**src/rtl/pipe_add_pkg.sv**
```systemverilog
`default_nettype none
// ============================================================================
// Module   : pipe_add_pkg
// Purpose  : Default geometry and stage-count derivation for pipe_add.
// Revision : 1.0 - initial release
// ============================================================================
package pipe_add_pkg;

   localparam int c_DEF_WIDTH = 8;
   localparam int c_DEF_LANE  = 4;

   function automatic int stages_of(input int width, input int lane);
      return (lane > 0) ? width / lane : 1;
   endfunction

endpackage
`default_nettype wire

```
**src/rtl/add_lane.sv**
```systemverilog
`default_nettype none
// ============================================================================
// Module   : add_lane
// Purpose  : LANE-bit ripple-carry adder slice used by each pipe_add stage.
// Revision : 1.0 - initial release
// ============================================================================
module add_lane
   import pipe_add_pkg::*;
#(
   parameter int LANE = c_DEF_LANE
) (
   input  logic [LANE-1:0] a,
   input  logic [LANE-1:0] b,
   input  logic            cin,
   output logic [LANE-1:0] s,
   output logic            cout
);

   logic [LANE:0] w_c;

   assign w_c[0] = cin;

   for (genvar i = 0; i < LANE; i++) begin : g_bit
      assign s[i]     = a[i] ^ b[i] ^ w_c[i];
      assign w_c[i+1] = (a[i] & b[i]) | (w_c[i] & (a[i] ^ b[i]));
   end

   assign cout = w_c[LANE];

endmodule
`default_nettype wire

```
**src/rtl/pipe_add.sv**
```systemverilog
`default_nettype none
// ============================================================================
// Module   : pipe_add
// Purpose  : Lane-pipelined add/subtract with valid/ready flow control.
//            Define PIPE_ADD_OVF_EN to add the signed-overflow output ovf.
// Revision : 1.0 - initial release
// ============================================================================
module pipe_add
   import pipe_add_pkg::*;
#(
   parameter int WIDTH = c_DEF_WIDTH,
   parameter int LANE  = c_DEF_LANE
) (
   input  logic             clk,
   input  logic             rst_n,
   input  logic             in_valid,
   output logic             in_ready,
   input  logic [WIDTH-1:0] a,
   input  logic [WIDTH-1:0] b,
   input  logic             cin,
   input  logic             sub,
   output logic             out_valid,
   input  logic             out_ready,
   output logic [WIDTH-1:0] sum,
   output logic             cout
`ifdef PIPE_ADD_OVF_EN
   ,
   output logic             ovf
`endif
);

   localparam int STAGES = stages_of(WIDTH, LANE);

   if (LANE < 1 || (WIDTH % LANE) != 0) begin : g_bad_params
      $error("pipe_add: WIDTH must be a positive multiple of LANE");
   end

   logic             w_adv;
   logic [WIDTH-1:0] w_b_eff;
   logic             w_cin_eff;

   assign w_adv     = !out_valid || out_ready;
   assign in_ready  = w_adv;
   assign w_b_eff   = sub ? ~b : b;
   assign w_cin_eff = sub | cin;

   for (genvar k = 0; k < STAGES; k++) begin : g_stage
      localparam int c_DONE = (k + 1) * LANE;
      localparam int c_IN_W = WIDTH - k * LANE;

      // Operands entering this stage with lane k aligned at bit 0.
      logic [c_IN_W-1:0] w_ain;
      logic [c_IN_W-1:0] w_bin;
      logic              w_ci;
      logic              w_vin;
      logic [LANE-1:0]   w_ls;
      logic              w_co;
      logic [c_DONE-1:0] w_sum_next;
      logic              r_valid;
      logic              r_carry;
      logic [c_DONE-1:0] r_sum;

      if (k == 0) begin : g_first
         assign w_ain      = a;
         assign w_bin      = w_b_eff;
         assign w_ci       = w_cin_eff;
         assign w_vin      = in_valid;
         assign w_sum_next = w_ls;
      end else begin : g_rest
         assign w_ain      = g_stage[k-1].g_ops.r_a_rem;
         assign w_bin      = g_stage[k-1].g_ops.r_b_rem;
         assign w_ci       = g_stage[k-1].r_carry;
         assign w_vin      = g_stage[k-1].r_valid;
         assign w_sum_next = {w_ls, g_stage[k-1].r_sum};
      end

      add_lane #(.LANE(LANE)) u_lane (
         .a    (w_ain[LANE-1:0]),
         .b    (w_bin[LANE-1:0]),
         .cin  (w_ci),
         .s    (w_ls),
         .cout (w_co)
      );

      always_ff @(posedge clk or negedge rst_n) begin
         if (!rst_n) begin
            r_valid <= 1'b0;
            r_carry <= 1'b0;
            r_sum   <= '0;
         end else if (w_adv) begin
            r_valid <= w_vin;
            r_carry <= w_co;
            r_sum   <= w_sum_next;
         end
      end

      if (k < STAGES - 1) begin : g_ops
         logic [WIDTH-c_DONE-1:0] r_a_rem;
         logic [WIDTH-c_DONE-1:0] r_b_rem;

         always_ff @(posedge clk or negedge rst_n) begin
            if (!rst_n) begin
               r_a_rem <= '0;
               r_b_rem <= '0;
            end else if (w_adv) begin
               r_a_rem <= w_ain[c_IN_W-1:LANE];
               r_b_rem <= w_bin[c_IN_W-1:LANE];
            end
         end
      end

`ifdef PIPE_ADD_OVF_EN
      if (k == STAGES - 1) begin : g_ovf
         logic r_ovf;

         // Carry into the MSB is recovered as s ^ a ^ b at that bit.
         always_ff @(posedge clk or negedge rst_n) begin
            if (!rst_n) begin
               r_ovf <= 1'b0;
            end else if (w_adv) begin
               r_ovf <= w_co ^ w_ls[LANE-1] ^ w_ain[LANE-1] ^ w_bin[LANE-1];
            end
         end
      end
`endif
   end

   assign out_valid = g_stage[STAGES-1].r_valid;
   assign sum       = g_stage[STAGES-1].r_sum;
   assign cout      = g_stage[STAGES-1].r_carry;
`ifdef PIPE_ADD_OVF_EN
   assign ovf       = g_stage[STAGES-1].g_ovf.r_ovf;
`endif

endmodule
`default_nettype wire

```
**config.mk**
```make
export PLATFORM = ihp-sg13g2
export DESIGN_NAME = pipe_add
export DESIGN_NICKNAME = d
export VERILOG_FILES = /design/src/rtl/pipe_add_pkg.sv /design/src/rtl/add_lane.sv /design/src/rtl/pipe_add.sv
export SDC_FILE = /design/constraint.sdc
export NUM_CORES = 1
export LEC_CHECK = 0
export BUFFER_PORTS_ARGS = -buffer_cell sg13g2_buf_2
export CORE_AREA = 18 18 105 108
export DETAILED_ROUTE_END_ITERATION = 6
export DIE_AREA = 0 0 123 126
export GPL_TIMING_DRIVEN = 0
export PLACE_DENSITY_LB_ADDON = 0.1
export SYNTH_ARGS = -nofsm -noshare
export SYNTH_HDL_FRONTEND = slang
export SYNTH_SLANG_ARGS = --single-unit
```
**constraint.sdc**
```tcl
create_clock -name clk -period 2.8 [get_ports clk]
set_input_delay 0.56 -clock clk [delete_from_list [all_inputs] [get_ports clk]]
set_output_delay 0.56 -clock clk [all_outputs]
set_load 0.01 [all_outputs]
```
Word level (Yosys, flattened, before mapping). Cells that the tools add are included.

Input bits: 22. Flip-flop bits (word level): 24. Logic and storage cells: 53. Output and inout bits: 11.

Reduce and logical (&&, ||, !) cells: 2. Mux-type cells: 1. Bitwise operators: 42.

Operator list (number): bitwise AND 1 bit (16); XOR 1 bit (16); OR 1 bit (9); 2-to-1 mux 8 bit (1); NOT 8 bit (1); logical NOT 1 bit (1); logical OR 1 bit (1).

Depth between registers and ports, before layout.
Word-level depth: 11. Mapped depth: 7. Depth with buffers taken out: 6.

By module. Synthesis repeated with hierarchy kept, for this count alone.

Cells, all modules: 106. Area total of the unflattened synthesis: 2356.8 sq um.

By module, submodules not included: pipe_add (instances 1, cells an instance 62, area each 1874.3 sq um, seq. area each 1175.7 sq um); add_lane (instances 2, cells an instance 22, area each 241.3 sq um, seq. area each 0.0 sq um).

Worst setup path after synthesis. No wires, ideal clock.

Path kind: input port to output port. Start point: in out_ready. End point: out in_ready. Required time: 2.240 ns. Arrival: 1.024 ns. Buffers on the path: 2. Stages: 4. Slack: 1.216 ns. Path through: nor2b_1 buf_1 inv_1 buf_2.

Word-level cells in the longest chain between the ends: 1.

Ends and longest elaborated chain: start: declaration (line pipe_add.sv:23) `input logic out_ready,`; logical OR 1 bit (line pipe_add.sv:42) `assign w_adv = !out_valid || out_ready;`; end: declaration (line pipe_add.sv:17) `output logic in_ready,`.

Every way passes these cells.

Final worst setup path. Same ends and word-level chain as after synthesis.

==> run_results.csv <==
group,metric,value,unit
clock_tree,htreeDepth,2,
final_layout,syn_to_final_growth,17.7,%
global_routing,grt_overflow,0,
global_routing,grt_max_degree,9,
setup_path,cp_max_fo,8,
timing,slew_violations,0,
synthesis,synth_seq_cells,24,
drt,routed_via_density,5.97,
drt,drt-pass1-iter-count,4,
synthesis,syn-instance-count,146,
drt,vias,1153,
timing,finalSetupViolCount,0,
setup_path,path_class,"input port to output port",
setup_path,critPathLaunchType,"input port",
clock_tree,ctsLongestPathBuffers,2,
die,num_tap_cells,0,
global_routing,track_usage,4.45,%
timing,fin_tns_setup,0,ps
die,die_h,126,um
clock_tree,ctsHoldBuffers,0,
clock_tree,cts-resized-gates,0,
die,ios,33,
setup_path,crit_arrival,1330,ps
clock_tree,cts_tree,"done",
setup_path,r2r_slack,1460,ps
synthesis,ys_seq_area_share,47.8,%
die,coreArea,7510,um^2
pwr,leakagePower,298,nW
timing,drv_fanout,0,
clock_tree,cts_setup_buffers,0,
pwr,powerDensity,324,nW/um^2
timing,period_share,67.5,%
clock_tree,clk_latency,190,ps
clock_tree,cts_buffers,5,
synthesis,syn_nets,168,
synthesis,postSynthAreaPerCell,16.8,um^2
status,status,"finished clean",
global_routing,antenna_found_initial,0,
timing,min_period,1890,ps
drt,drtIter0Drc,35,
clock_tree,cts_sinks,24,
timing,relSlewSlack,90.5,%
timing,rsz0062_at_grt,"no",
clock_tree,clock-root-buffer,"buf_4",
pwr,irDropWorstVdd,0.00502,V
drt,ant_nets,0,
setup_path,required,2240,ps
die,rows,23,
timing,tightest_slew,237,ps
drt,routed_wl,4710,um
placed_design,gp_congestion,0.501,
job,cap_viol_max_count,0,
drt,drc_errors,0,
placed_design,port_buffers,32,
final_layout,nets,217,
final_layout,diodes,0,
synthesis,yosys.cell_types.count,22,
pwr,power.total,0.000937,W
global_routing,grt_pass1_vias,1246,
timing,finalHoldViolations,0,
die,dieArea,15500,um^2
timing,finClkSkew,1.78,ps
min_path,hold_path_class,"flop to flop",
setup_path,crit_path_end_kind,"output port",
synthesis,yosys_warnings,1,
die,initial_utilization,32.7,%
placed_design,hpwlAfterDp,3790,um
drt,wl_per_cell,24.4,um
final_layout,drive_gt1_share,20.2,%
die,die_w,123,um
synthesis,netlist_area,2460,um^2
timing,fmax,529,MHz
global_routing,grt_pass1_wl,7680,um
clock_tree,cts.clk_slew.worst_paths,40,ps
==> cells by family after synthesis <==
family / Yosys count / synth area share [%]
compound gates: 33 / 13.6
xor+xnor: 20 / 11.8
buf+inv: 11 / 3.03
flops: 24 / 47.8
mux: 10 / 7.38
simple gates: 48 / 16.4
==> metal layers <==
layer	vias to the layer above	routed length [um]	track usage [%]
Metal3	12	2110	7.30
Metal2	527	2540	11.0
Metal1	614	-	-
Metal4	0	57	0.0308
Metal5	-	0	0
==> cell usage after synthesis, drive strengths merged <==
library cell / instances / area share [%]
a21o: 5 / 2.6
a21oi: 7 / 2.6
a221oi: 3 / 1.8
and2: 2 / 0.74
and3: 2 / 1.0
buf: 6 / 1.9
dfrbpq: 24 / 48
inv: 5 / 1.1
mux2: 10 / 7.4
nand2: 18 / 5.3
nand2b: 3 / 1.1
nand3: 5 / 1.8
nor2: 7 / 2.1
nor2b: 3 / 1.1
nor3: 5 / 1.8
nor4: 1 / 0.44
o21ai: 18 / 6.6
or2: 1 / 0.37
or3: 1 / 0.52
xnor2: 15 / 8.9
xor2: 5 / 3.0
==> placed cells by master, fill, tap and decap left out, types with 7 or more instances in the layout <==
cell and count:
o21ai_1 18, nand2_1 18, buf_1 14, a21oi_1 7, mux2_1 10, xnor2_1 15, nor2_1 7, buf_2 34
dfrbpq_1 24
==> registers in the layout (all words and copies together) (netlist names) <==
name,count
g_stage.r_carry,1
g_stage.r_valid,1
g_stage.g_ops.r_a_rem,4
g_stage.r_sum,4
g_stage.g_ops.r_b_rem,4
out_valid,1
cout,1
sum,8
==> worst paths after layout <==
kind | cells after the start | to | startpoint
min | 2 | sum[4]$_DFFE_PN0P_ | sum[4]$_DFFE_PN0P_
max reg2reg | 7 | sum[2]$_DFFE_PN0P_ | out_valid$_DFFE_PN0P_
max | 7 | in_ready | out_ready
max in group asynchronous | 3 | cout$_DFFE_PN0P_ | rst_n
min in group asynchronous | 3 | g_stage[0].g_ops.r_b_rem[0]$_DFFE_PN0P_ | rst_n
min reg2reg | 2 | sum[4]$_DFFE_PN0P_ | sum[4]$_DFFE_PN0P_
==> per-stage QoR <==
stage | std cells | hold slack, ps | cell area, um^2 | setup slack [ps] | utilization (%)
global placement | 178 | 270 | 2750 | 845 | 36.6
floorplan | 146 | 262 | 2460 | 1220 | -
CTS | 193 | 288 | 2890 | 886 | 38.5
global route | 193 | 299 | 2890 | 799 | 38.5
finish | 193 | 282 | 2890 | 911 | 38.5
detailed placement | 188 | 275 | 2820 | 892 | 37.6
==> power by group <==
group / internal (W) / switching [W]
registers: 0.000566 / 0.0000305
logic: 0.000105 / 0.0000976
clock network: 0.0000659 / 0.0000712
total: 0.000737 / 0.000199
==> layout make-up <==
class                           instances  area [um^2]
Buffer                                  6         47.2
Timing Repair Buffer                   42          363
Multi-Input combinational cell        111         1210
Fill cell                             501         4620
Inverter                                5         27.2
Clock buffer                            5         72.6
Sequential cell                        24         1180
==> worst max-delay path, stage by stage <==
cell,delay (ps)
buf_2,60
nor2b_1,50
buf_1,170
inv_1,80
buf_1,180
buf_2,140
buf_2,90
(Power assumes the default switching activity.)
